[src/rtl/bcd2bin_arb.sv]
// Two-requester round-robin front end for a shared BCD-to-binary core.
// Captures one operand per transaction, waits for a core_done rising edge or a timeout, returns the result.
module bcd2bin_arb #(
  parameter int unsigned TIMEOUT = 64
) (
  input  logic        clk,
  input  logic        rst,
  input  logic        req0,
  input  logic        req1,
  input  logic [19:0] a0,
  input  logic [19:0] a1,
  output logic        ack0,
  output logic        ack1,
  output logic        valid0,
  output logic        valid1,
  output logic [16:0] res,
  output logic        err,
  output logic        busy,
  output logic        core_init,
  output logic [19:0] core_A,
  input  logic [16:0] core_result,
  input  logic        core_done
);

  typedef enum logic [1:0] {IDLE, START, WAIT, RESP} state_t;

  state_t      state_q, state_d;
  logic        last_q, last_d;
  logic        grant_q, grant_d;
  logic [1:0]  ack_q, ack_d;
  logic [1:0]  valid_q, valid_d;
  logic [16:0] res_q, res_d;
  logic        err_q, err_d;
  logic        init_q, init_d;
  logic [19:0] core_a_q, core_a_d;
  logic [7:0]  cnt_q, cnt_d;
  logic        done_q;

  logic win, done_rise;

  // On a tie the requester that did not win last time gets the grant.
  assign win       = (req0 && req1) ? ~last_q : req1;
  assign done_rise = core_done && !done_q;

  always_ff @(posedge clk or negedge rst) begin
    if (!rst) begin
      state_q  <= IDLE;
      last_q   <= 1'b1;
      grant_q  <= 1'b0;
      ack_q    <= '0;
      valid_q  <= '0;
      res_q    <= '0;
      err_q    <= 1'b0;
      init_q   <= 1'b0;
      core_a_q <= '0;
      cnt_q    <= '0;
      done_q   <= 1'b0;
    end else begin
      state_q  <= state_d;
      last_q   <= last_d;
      grant_q  <= grant_d;
      ack_q    <= ack_d;
      valid_q  <= valid_d;
      res_q    <= res_d;
      err_q    <= err_d;
      init_q   <= init_d;
      core_a_q <= core_a_d;
      cnt_q    <= cnt_d;
      done_q   <= core_done;
    end
  end

  always_comb begin
    state_d  = state_q;
    last_d   = last_q;
    grant_d  = grant_q;
    ack_d    = '0;
    valid_d  = '0;
    res_d    = res_q;
    err_d    = err_q;
    init_d   = 1'b0;
    core_a_d = core_a_q;
    cnt_d    = cnt_q;
    case (state_q)
      IDLE: begin
        if (req0 || req1) begin
          grant_d      = win;
          last_d       = win;
          core_a_d     = win ? a1 : a0;
          ack_d[win]   = 1'b1;
          state_d      = START;
        end
      end
      START: begin
        init_d  = 1'b1;
        cnt_d   = '0;
        state_d = WAIT;
      end
      WAIT: begin
        // A completion edge wins over a timeout landing on the same cycle.
        if (done_rise) begin
          res_d            = core_result;
          err_d            = 1'b0;
          valid_d[grant_q] = 1'b1;
          state_d          = RESP;
        end else if (cnt_q == 8'(TIMEOUT - 1)) begin
          res_d            = '0;
          err_d            = 1'b1;
          valid_d[grant_q] = 1'b1;
          state_d          = RESP;
        end else begin
          cnt_d = cnt_q + 8'd1;
        end
      end
      RESP:    state_d = IDLE;
      default: state_d = IDLE;
    endcase
  end

  assign ack0      = ack_q[0];
  assign ack1      = ack_q[1];
  assign valid0    = valid_q[0];
  assign valid1    = valid_q[1];
  assign res       = res_q;
  assign err       = err_q;
  assign busy      = (state_q != IDLE);
  assign core_init = init_q;
  assign core_A    = core_a_q;

endmodule

[config.mk]
export PLATFORM = ihp-sg13g2
export DESIGN_NAME = bcd2bin_arb
export DESIGN_NICKNAME = d
export VERILOG_FILES = /design/src/rtl/bcd2bin_arb.sv
export SDC_FILE = /design/constraint.sdc
export NUM_CORES = 1
export LEC_CHECK = 0
export BUFFER_PORTS_ARGS = -buffer_cell sg13g2_buf_2
export CORE_MARGIN = 22
export CORE_UTILIZATION = 49
export DETAILED_ROUTE_END_ITERATION = 8
export PLACE_DENSITY = 0.82
export SLEW_MARGIN = 20
export SYNTH_ARGS = -nofsm -noshare
export SYNTH_HDL_FRONTEND = slang
export SYNTH_SLANG_ARGS = --single-unit
[constraint.sdc]
create_clock -name clk -period 1.5 [get_ports clk]
set_clock_uncertainty 0.1 [all_clocks]
set_input_delay 0.075 -clock clk [delete_from_list [all_inputs] [get_ports clk]]
set_output_delay 0.075 -clock clk [all_outputs]
set_load 0.05 [all_outputs]
==> summary.md, run 1 <==
The flow ran to the end, and the final reports show no timing, DRC or antenna violations. Across the placement rows, the number of tap cells is 0. Via total after detailed routing: 2434. Setup repair after global routing left no endpoint under its margin. In this run the horizontal extent of the chip is 138.8 um. For this run, the detailed router's first-pass iteration total came to 4. The achievable clock frequency was 732.0 MHz. Max-cap violations in this run came to 0. The cell count after synthesis came out at 243.

The worst hold path class is primary input to flop. The violation count after the first detailed-route iteration was 176. For this design the total switching power over the nets is 2.014 mW. Synthesis inferred 56 register bits. After detailed routing, the Metal3 layer carries 5556 um of wire.

At the end of routability-driven placement, the weighted congestion stood at 0.6064. After legalization and detailed placement, the total HPWL measured 8063 um. The count of cell types in the netlist is 30, and the proportion of total power due to net switching is 0.3486. VDD sags by at most 0.009702 V. The synthesized area per cell is 18.13 um2, and the setup TNS is 0 ns. The hold violation count in the final report came out at 0.

The share of the cycle needed by the critical path after routing was 0.9107. The logs give 0.08669 for the global routing usage summed across all routing layers and 0 for the antenna diode instance count. Summed over all layers, the global routing overflow is 0. The tools report the startpoint type of the worst setup path as a flop.

By instance count, the leading cell after synthesis is sg13g2_nand2_1. For this design the ratio of total power to cell area is 889.2 nW/um2. The relative contribution of sequential cells to total power came out at 0.527.

For this design, the sink count on the clock tree is 56. The layout cell share with drive strength beyond 1 is 0.2951. Using the TritonRoute via totals, the vias-per-cell ratio works out to 5.700.

The slew at the pin with the worst max-slew slack is 0.2921 ns. Once routing completed, OpenROAD measured the worst setup slack at 0.1340 ns. The layout has 331 filler cells. The tools report the starting density of the core as 0.5135.

In this run the remaining antenna-violating nets after routing total 0. Cell type contributing the most total cell area after synthesis: sg13g2_dfrbpq_1. After detailed routing, the number of remaining DRC violations is 0. The final layout contains 491 nets. Setup violations remaining at the end of the flow were counted as 0. The sum of Metal4 wire segment lengths after detailed routing came out at 585 um. The commonest cells after synthesis are 65 x sg13g2_nand2_1, 56 x sg13g2_dfrbpq_1, 22 x sg13g2_o21ai_1.

For the warning count from the yosys run, the log shows 1. Data arrival time of the worst path: 1.38 ns. Entering global routing, the biggest net connects 9 pins.

The headroom to the max-slew limit is 0.8835. TritonCTS built the clock tree. The vertical die dimension is 138.8 um, and the number of max-fanout violations in the final report is 0. TritonCTS created 9 clock buffers. When the netlist entered floorplanning its net count stood at 305.

The area share of the leading cell type in the synthesized netlist came out at 0.6228. The run gives 0.6228 as the sequential share of the synthesized area. Ranked by total cell area, the synthesized netlist is headed by sg13g2_dfrbpq_1 62%, sg13g2_nand2_1 11%, sg13g2_a22oi_1 4.9%, sg13g2_o21ai_1 4.5%, sg13g2_inv_1 2.6%.

The synthesized cell area was 4405 um2; the minimum period implied by the final worst setup slack was 1.366 ns. The H-tree generated during clock tree synthesis spans 3 levels. No sink is reached through more buffers than the 2 on the longest clock path.

Dividing the detail-routed wire length by the instance count gives 28.47 um. Prior to clock tree synthesis, the placed netlist has a worst setup slack of 0.2772 ns. The signed area change from the synthesized netlist to the final layout is 47.49%.

The portion of total power attributed to combinational logic was 0.383. The internal power summed over all cells was 3.763 mW; the clock latency at the later pin of the worst-skew pair was 0.23 ns. The kind of critical path is flop to flop. The run gives 12160 um as the aggregate routed wire length. After floorplanning, the core was divided into 24 placement rows. 106 I/O pins were placed. The initial antenna violation count is 0. The logs give 1.52 ns for the required time of the worst setup path and 2593 for the number of global-route vias before repair. The commonest register cell after synthesis is sg13g2_dfrbpq_1.

Cell at the root of the clock tree: sg13g2_buf_4. During placement, the flow inserted port buffers numbering 105. Signal routing reaches up to Metal5. The run gives 8578 um2 as the total core area. The endpoint type of the worst setup path was a flop. First-pass GRT wire length: 18270 um. In the final routing, the length of wire on Metal2 measures 6009 um. Post-CTS timing repair inserted 0 buffers for setup.

The die covers 19270 um2. The biggest fanout along the worst timing path was 8; the standby leakage power was 192.2 nW. The max-slew violation count is 0.

The fraction of power consumed by the clock network is 0.090, and the clock-pin slew of the registers on the worst-case setup and hold paths is 0.05 ns.
[routing by layer]
layer | up-vias | track usage
Metal1 | 1221 | -
Metal4 | 2 | 0.003378
Metal3 | 97 | 0.1380
Metal5 | - | 0
Metal2 | 1114 | 0.2150
[final cells by class]
| class | instances | area (um2) | share of cell area |
|---|---|---|---|
| flip-flops and latches | 56 | 2743 | 0.4222 |
| repair buffers | 187 | 2085 | 0.3209 |
| multi-input cells | 154 | 1424 | 0.2192 |
| clock buffers | 9 | 130.6 | 0.02011 |
| inverters | 21 | 114.3 | 0.01759 |
[power by group through the flow]
stage / sequential, mW / combinational (mW) / clock (mW)
2_1_floorplan: 3.82 / 0.598 / 0
3_3_place_gp: 3.03 / 1.99 / 0
3_5_place_dp: 3.05 / 2.02 / 0
4_1_cts: 3.03 / 2.15 / 0.526
5_1_grt: 3.08 / 2.34 / 0.577
6_report: 3.05 / 2.21 / 0.519
[logic make-up (layout without fill, tap and decap cells)]
group,after synthesis,count (layout),synth area share
AOI/OAI and AO/OA,52,52,0.1197
muxes,3,3,0.01236
and+or+nand+nor,98,98,0.1870
xor gates and xnor gates,1,1,0.003295
DFF,56,56,0.6228
buffers and inverters,33,217,0.05479
[layout by cell type, fill, tap and decap left out, types with 2 or more instances in the layout]
cell and instances:
sg13g2_buf_2 106, sg13g2_nand2_1 65, sg13g2_dlygate4sd3_1 59, sg13g2_dfrbpq_1 56, sg13g2_o21ai_1 22, sg13g2_buf_1 22, sg13g2_inv_1 21, sg13g2_a22oi_1 20
sg13g2_buf_4 9, sg13g2_a21oi_1 5, sg13g2_nand2b_1 4, sg13g2_a21o_1 4, sg13g2_nand3_1 4, sg13g2_nor2_2 3, sg13g2_nor2b_1 3, sg13g2_nor2_1 3
sg13g2_mux2_1 3, sg13g2_and3_2 2, sg13g2_and2_1 2, sg13g2_and4_1 2, sg13g2_nor3_1 2
[critical path: stages, from the launching register on]
cell and delay, ns:
sg13g2_dfrbpq_1 0.22, sg13g2_nor2_2 0.12, sg13g2_and3_2 0.23, sg13g2_a22oi_1 0.11, sg13g2_dlygate4sd3_1 0.42, sg13g2_nand2_1 0.05
[flip-flops by register name (all words and copies together) (netlist names), 2 cells and up]
signal and flops:
ack_q 2, cnt_q 8, core_A 20, res 17, state_q 2, valid_q 2
[stage by stage]
stage	instances	cell area [um2]	utilization	power [mW]	hold WS [ns]
global route	427	6497	0.7574	6.003	0.04670
global placement	359	5400	0.6294	5.025	0.08103
finish	427	6497	0.7574	5.777	0.06681
floorplan	243	4405	-	4.415	0.007230
CTS	427	6494	0.7570	5.708	0.06902
detailed placement	359	5400	0.6294	5.077	0.08433
[worst paths after layout]
check,startpoint,end,slack [ns],cells after the start
worst max register to register,state_q[0],core_A[0],0.13,5
worst max-delay path,state_q[0],core_A[0],0.13,5
worst min-delay path,req0,last_q,0.07,3
max in group asynchronous,rst,core_A[7],0.49,4
min in group asynchronous,rst,core_A[15],0.30,2
worst min register to register,grant_q,valid_q[0],0.18,1
[timing repair]
item	in CTS	in global routing
endpoints found under the hold margin	39	0
hold buffers	59	0
setup endpoints to repair	0	5
gates resized for setup	0	3
Power figures use the tool's default switching activity.
==> inputs of run 2 (changes only) <==
--- a/config.mk
+++ b/config.mk
@@ -10,6 +10,7 @@
 export CORE_UTILIZATION = 49
 export DETAILED_ROUTE_END_ITERATION = 8
 export PLACE_DENSITY = 0.82
+export RECOVER_POWER = 50
 export SLEW_MARGIN = 20
 export SYNTH_ARGS = -nofsm -noshare
 export SYNTH_HDL_FRONTEND = slang
==> run 2 against run 1 <==
  * Total power down 2.0%
  * Die area unchanged
  * Maximum frequency down 0.33%
  * Clock power about the same
  * Wire length down 0.63%
  * Combinational power down 5%
  * Final area down 1.3%
  * Critical path type unchanged
  * Highest routed layer is now Metal4
==> summary.md, run 2 (same netlist as run 1, synthesis figures left out) <==
The flow ran to the end, and the final reports show no timing, DRC or antenna violations. In the layout the commonest cells are 68 x sg13g2_buf_1, 65 x sg13g2_nand2_1, 60 x sg13g2_buf_2. The horizontal die dimension was 138.8 um (unchanged); the count of inserted tapcells was 0 (unchanged). The port buffer count came out at 105 (unchanged). The tools report the post-route standard cell area excluding fillers as 6414 um2 (-1.3%). The logs give 0 (unchanged) for the initial antenna violation count and 19270 um2 (unchanged) for the die area. After global routing, the most crowded layer is Metal2. The number of clock buffers inserted by TritonCTS was 9 (unchanged). The startpoint type of the worst setup path is a flop.

Hold violation count in the final report: 0 (unchanged). The logs give 18270 um (unchanged) for the first-pass GRT wire length and 0 (unchanged) for the number of failing setup endpoints in the final timing report. The logs give 0 (unchanged) for the remaining global-route overflow and 12080 um (-0.63%) for the aggregate routed wire length. The tools report the timing startpoint of the critical path as state_q[1]. The violation count after the first detailed-route iteration was 149 (-15%); the worst hold slack after final layout was 0.06554 ns (-0.001274 ns). The data arrival time of the worst path is 1.39 ns (about the same), and the via density per instance is 5.724 (+0.41%). The setup TNS is 0 ns (unchanged), and the switching power summed over all nets is 2.005 mW (-0.48%). The standby leakage power was 191.0 nW (-0.62%); the final design utilization was 0.7477 (-0.009730). The run gives 2593 (unchanged) as the number of global-route vias before repair. The biggest fanout along the worst timing path was 8 (unchanged); the routing usage on Metal2 was 0.2150 (unchanged).

The worst setup path is captured at a flop. Number of inserted filler cells in the final layout: 355 (+7.3%). The total routed wire length on the Metal2 layer came out at 5929 um (-1.3%). The library cell used most frequently in the layout, excluding fill and tap cells, is sg13g2_buf_1. The count of boundary I/O pins is 106 (unchanged). The peak supply drop is 0.009261 V (-4.5%). The tools report the via total after detailed routing as 2444 (+0.41%). The logs give 1.52 ns (about the same) for the required time of the worst setup path and 8578 um2 (unchanged) for the total core area. Placed wire-length estimate: 8063 um (unchanged). Flip-flop count of the largest register, all copies and words added: 20 (unchanged).

The fraction of power consumed by the clock network is 0.092 (+0.002). The routed length per placed instance was 28.29 um (-0.63%); the final weighted congestion in routability-driven placement was 0.6064 (unchanged). The level count of the clock H-tree was 3 (unchanged). For the detailed-router iteration count before antenna repair, the log shows 4 (unchanged). Achievable clock frequency: 729.7 MHz (-0.33%).

The headroom to the max-slew limit came out at 0.8847 (+0.001231). For the number of max-fanout violations in the final report, the log shows 0 (unchanged). The logs give 0.1380 (unchanged) for the Metal3 routing resource usage after global routing and 5400 um2 (unchanged) for the standard cell area after detailed placement. The portion of total power attributed to combinational logic is 0.371 (-0.012), and the max-slew violation count is 0 (unchanged). The worst hold path class was primary input to flop. The area growth from synthesis to layout is 45.59%. The run gives 0.13 ns (about the same) as the worst setup slack for register-to-register paths. Number of maximum-capacitance violations: 0 (unchanged).

Total power per unit cell area: 882.3 nW/um2 (-0.77%). The global routing Metal4 resource utilization is 0.003378 (unchanged). The number of clock sinks is 56 (unchanged), and the proportion of total power due to net switching is 0.3542 (+0.005570). The total number of nets in the final design came out at 491 (unchanged).

Clock tree synthesis selected as its root buffer the cell sg13g2_buf_4. For the number of DRC violations after detailed routing, the log shows 0 (unchanged). The launch point of the worst hold path was req0. The minimum period implied by the final worst setup slack was 1.371 ns (+0.004460 ns). Critical register-to-register path endpoint: core_A[0]. The depth of the most critical reg-to-reg path is 5 (unchanged). The logs give 24 (unchanged) for the floorplan row count and 0.23 ns (about the same) for the clock latency at the later pin of the worst-skew pair. Internal power summed over all cells: 3.654 mW (-2.9%). The post-placement setup slack came out at 0.2772 ns (unchanged). For the starting density of the core, the log shows 0.5135 (unchanged).

TritonCTS built the clock tree. The logs give 592 um (+1.2%) for the sum of Metal4 wire segment lengths after detailed routing and 0 (unchanged) for the antenna diode instance count. The final worst setup slack was 0.1295 ns (-0.004460 ns). For the relative contribution of sequential cells to total power, the log shows 0.537 (+0.010).

The slew at the pin with the worst max-slew slack was 0.2890 ns (-0.003087 ns). Source of the worst register-to-register timing path: state_q[1]. The length of routed Metal3 wiring came out at 5556 um (unchanged). The run gives 9 (unchanged) as the pin count of the biggest net entering global routing. The critical path is of the flop to flop type.

The worst-case clock buffer depth came out at 2 (unchanged). Global routing usage summed across all routing layers: 0.08669 (unchanged). Setup repair after global routing left no endpoint under its margin. The most critical setup path has its endpoint at core_A[0]. The residual antenna-violating net count after detailed routing was 0 (unchanged); the clock-pin slew of the registers on the worst-case setup and hold paths was 0.05 ns (about the same). The layout cell share with drive strength beyond 1 was 0.1874 (-0.1077); the vertical die dimension was 138.8 um (unchanged). The share of the cycle needed by the critical path after routing works out to 0.9137 (+0.002973).
run 2: worst min path at each step:
| stage | to | slack [ns] | cells past startpoint |
|---|---|---|---|
| after CTS | last_q | 0.07 | 3 |
| after detailed placement | done_q | 0.08 | 1 |
| after floorplan | done_q | 0.007 | 0 |
| final | last_q | 0.07 | 3 |
| after global routing | last_q | 0.05 | 3 |
| after global placement | done_q | 0.08 | 1 |
run 2: layout make-up:
cell class                 count  area [um2]  area share
sequential                    56        2743      0.4277
inverter                      21       114.3     0.01782
timing repair buffer         187        2001      0.3120
clock buffer                   9       130.6     0.02037
multi-input combinational    154        1424      0.2221
run 2: what timing repair did:
action	4_1_cts	5_1_grt
hold endpoints to repair	39	0
setup endpoints to repair	0	5
hold buffers	59	0
setup buffers	0	0
gates resized for setup	0	3
run 2: through the flow:
step / cells / total power [mW]
global route: 427 / 5.885
CTS: 427 / 5.708
floorplan: 243 / 4.415
global placement: 359 / 5.025
detailed placement: 359 / 5.077
finish: 427 / 5.659
run 2: critical path, cell delays in order (launching register included):
cell and delay [ns]:
sg13g2_dfrbpq_1 0.23, sg13g2_nor2_2 0.12, sg13g2_and3_2 0.23, sg13g2_a22oi_1 0.11
sg13g2_dlygate4sd3_1 0.41, sg13g2_nand2_1 0.05
run 2: power groups by stage:
stage / Sequential, mW / Clock, mW / Combinational, mW
2_1_floorplan: 3.82 / 0 / 0.598
3_3_place_gp: 3.03 / 0 / 1.99
3_5_place_dp: 3.05 / 0 / 2.02
4_1_cts: 3.03 / 0.526 / 2.15
5_1_grt: 3.08 / 0.577 / 2.23
6_report: 3.04 / 0.518 / 2.10
run 2: layer usage:
metal   share of wire  vias up
Metal5              0        -
Metal4          0.049        0
Metal3           0.46      107
Metal2           0.49     1114
Metal1              -     1223
==> inputs of run 3 (changes only) <==
--- a/config.mk
+++ b/config.mk
@@ -7,10 +7,11 @@
 export LEC_CHECK = 0
 export BUFFER_PORTS_ARGS = -buffer_cell sg13g2_buf_2
 export CORE_MARGIN = 22
-export CORE_UTILIZATION = 49
+export CORE_UTILIZATION = 45
 export DETAILED_ROUTE_END_ITERATION = 8
-export PLACE_DENSITY = 0.82
+export PLACE_DENSITY = 0.76
 export RECOVER_POWER = 50
+export REMOVE_ABC_BUFFERS = 1
 export SLEW_MARGIN = 20
 export SYNTH_ARGS = -nofsm -noshare
 export SYNTH_HDL_FRONTEND = slang
==> constraint.sdc (replaced) <==
create_clock -name clk -period 1.5 [get_ports clk]
set_clock_uncertainty 0.1 [all_clocks]
set_input_delay 0.225 -clock clk [delete_from_list [all_inputs] [get_ports clk]]
set_output_delay 0.225 -clock clk [all_outputs]
set_load 0.05 [all_outputs]
==> run 3 against run 2 <==
  * Sequential power is essentially flat
  * Non-clock buffer count shrank 57
  * Core utilization is 15 points lower
  * Critical path depth increased by 1
  * Wire length decreased by 22%
  * Total power fell by 3.4%
==> summary.md, run 3 (same netlist as run 1, synthesis figures left out) <==
Setup repair after global routing left no endpoint under its margin. Count of boundary I/O pins: 106 (unchanged). The number of inserted filler cells in the final layout is 509 (+43%), and the biggest fanout along the worst timing path is 8 (unchanged). The placed wire-length estimate is 7806 um (-3.2%), and the clock-pin slew of the registers on the worst-case setup and hold paths is 0.05 ns (about the same). The via density per instance came out at 5.435 (-5.0%). STA classifies the critical path startpoint as a primary input. The number of DRC violations after detailed routing is 0 (unchanged), and the peak supply drop is 0.006977 V (-25%). Leaving out fill and tap cells, the most frequent cells in the layout are 85 x sg13g2_buf_2, 65 x sg13g2_nand2_1, 56 x sg13g2_dfrbpq_1. TritonCTS built the clock tree.

The setup path with the least slack is of type primary input to flop. Number of max-fanout violations in the final report: 0 (unchanged). The count of inserted tapcells came out at 0 (unchanged).

Global routing usage summed across all routing layers: 0.06305 (-0.02364). The minimum period implied by the final worst setup slack came out at 1.276 ns (-0.09467 ns). The tools report the setup TNS as 0 ns (unchanged).

The logs give 13930 um (-24%) for the first-pass GRT wire length and 0 (unchanged) for the max-slew violation count. The run gives 5411 um2 (+0.20%) as the standard cell area after detailed placement. The port buffer count was 105 (unchanged); the number of failing setup endpoints in the final timing report was 0 (unchanged). The achievable clock frequency was 783.8 MHz (+7.4%); the flip-flop count of the largest register, all copies and words added was 20 (unchanged). The logs give 20430 um2 (+6.0%) for the die area and 0.23 ns (about the same) for the clock latency at the later pin of the worst-skew pair. The routed length per placed instance was 25.56 um (-9.6%).

The post-route standard cell area excluding fillers came out at 5516 um2 (-14%). The floorplan row count is 25 (+4.2%), and the horizontal die dimension is 142.9 um (+3.0%). The worst-case clock buffer depth is 2 (unchanged), and the required time of the worst setup path is 1.51 ns (about the same). The data arrival time of the worst path was 1.28 ns (-0.11 ns); the number of buffers inserted to repair setup after CTS was 0 (unchanged). The number of global-route vias before repair is 2185 (-16%), and the final weighted congestion in routability-driven placement is 0.6034 (-0.49%). The logs give 0.4738 (-0.03978) for the starting density of the core and 0 (unchanged) for the antenna diode instance count. For the detailed-router iteration count before antenna repair, the log shows 4 (unchanged). The tightest min-delay check is of the primary input to flop type. The vertical die dimension works out to 142.9 um (+3.0%). The number of clock sinks was 56 (unchanged); the headroom to the max-slew limit was 0.9056 (+0.02089). For the total number of nets in the final design, the log shows 434 (-12%). STA classifies the critical path endpoint as a flop. The layout cell share with drive strength beyond 1 is 0.2757 (+0.08832), and the total power per unit cell area is 991.5 nW/um2 (+12%). The aggregate routed wire length is 9459 um (-22%), and the number of clock buffers inserted by TritonCTS is 9 (unchanged). The number of maximum-capacitance violations came out at 0 (unchanged).

The run finished with clean final reports. The tools report the remaining global-route overflow as 0 (unchanged). For the initial antenna violation count, the log shows 0 (unchanged).

The hold violation count in the final report came out at 0 (unchanged). The library cell used most frequently in the layout, excluding fill and tap cells, is sg13g2_buf_2. Compared with the post-synthesis result, the final layout area differs by 25.21%. The residual antenna-violating net count after detailed routing is 0 (unchanged), and the standby leakage power is 266.9 nW (+40%).

The level count of the clock H-tree was 3 (unchanged); the via total after detailed routing was 2011 (-18%). The tree is rooted in a sg13g2_buf_4. The pin count of the biggest net entering global routing is 9 (unchanged). The total core area was 9299 um2 (+8.4%); the share of the cycle needed by the critical path after routing was 0.8506 (-0.06311). The slew at the pin with the worst max-slew slack is 0.2366 ns (-0.05237 ns). The violation count after the first detailed-route iteration came out at 115 (-23%).
==> run 3: cell types whose count changed in the layout (fill, tap and decap cells not counted), sizes merged <==
cell	before	now
dlygate4sd3	59	1
buf	137	138
==> run 3: worst paths after layout <==
| path | depth (start not counted) | start | to | slack [ns] |
|---|---|---|---|---|
| max in group asynchronous | 3 | rst | res[6] | 0.56 |
| min | 3 | core_result[2] | res[2] | 0.06 |
| min in group asynchronous | 1 | rst | core_A[8] | 0.19 |
| max | 6 | core_done | res[7] | 0.22 |
| max reg2reg | 5 | state_q[0] | core_A[11] | 0.29 |
| min reg2reg | 1 | grant_q | valid_q[0] | 0.18 |
==> run 3: final cells by class <==
| type | instances | area, um2 | share of cell area |
|---|---|---|---|
| clock buffer | 9 | 130.6 | 0.02368 |
| multi-input combinational | 154 | 1421 | 0.2576 |
| inverter | 21 | 114.3 | 0.02072 |
| timing repair buffer | 130 | 1107 | 0.2007 |
| sequential | 56 | 2743 | 0.4974 |
==> run 3: critical path, cell delays in order <==
cell and delay (ns):
sg13g2_dlygate4sd3_1 0.36, sg13g2_buf_1 0.09, sg13g2_nand2b_1 0.13, sg13g2_a21oi_2 0.18, sg13g2_buf_1 0.21, sg13g2_o21ai_1 0.09
==> run 3: repair_timing <==
item	CTS	global route
gates resized for setup	0	0
setup endpoints to repair	0	0
endpoints found under the hold margin	1	0
hold buffers	1	0
==> run 3: per-layer routing <==
metal   up-vias  track usage  wire length, um
Metal3        8       0.1133             4873
Metal1     1107            -                -
Metal4        0            0               23
Metal2      896       0.1419             4563
Metal5        -            0                0
==> run 3: report_power, final <==
part           internal [mW]  switching (mW)  total, mW
registers               2.83           0.189       3.02
clock network          0.221           0.284      0.505
logic                  0.557            1.39       1.95
total                   3.61            1.86       5.47
==> run 3: metrics by stage <==
step / total power [mW] / hold WS (ns) / worst slack [ns] / std cells / utilization
final: 5.469 / 0.05517 / 0.2242 / 370 / 0.5932
after global routing: 5.719 / 0.03404 / 0.1285 / 370 / 0.5932
after CTS: 5.568 / 0.04534 / 0.2078 / 370 / 0.5977
after detailed placement: 5.067 / 0.1623 / 0.2822 / 360 / 0.5819
after global placement: 5.032 / 0.1554 / 0.2876 / 360 / 0.5819
after floorplan: 4.361 / 0.1443 / 0.2619 / 231 / -
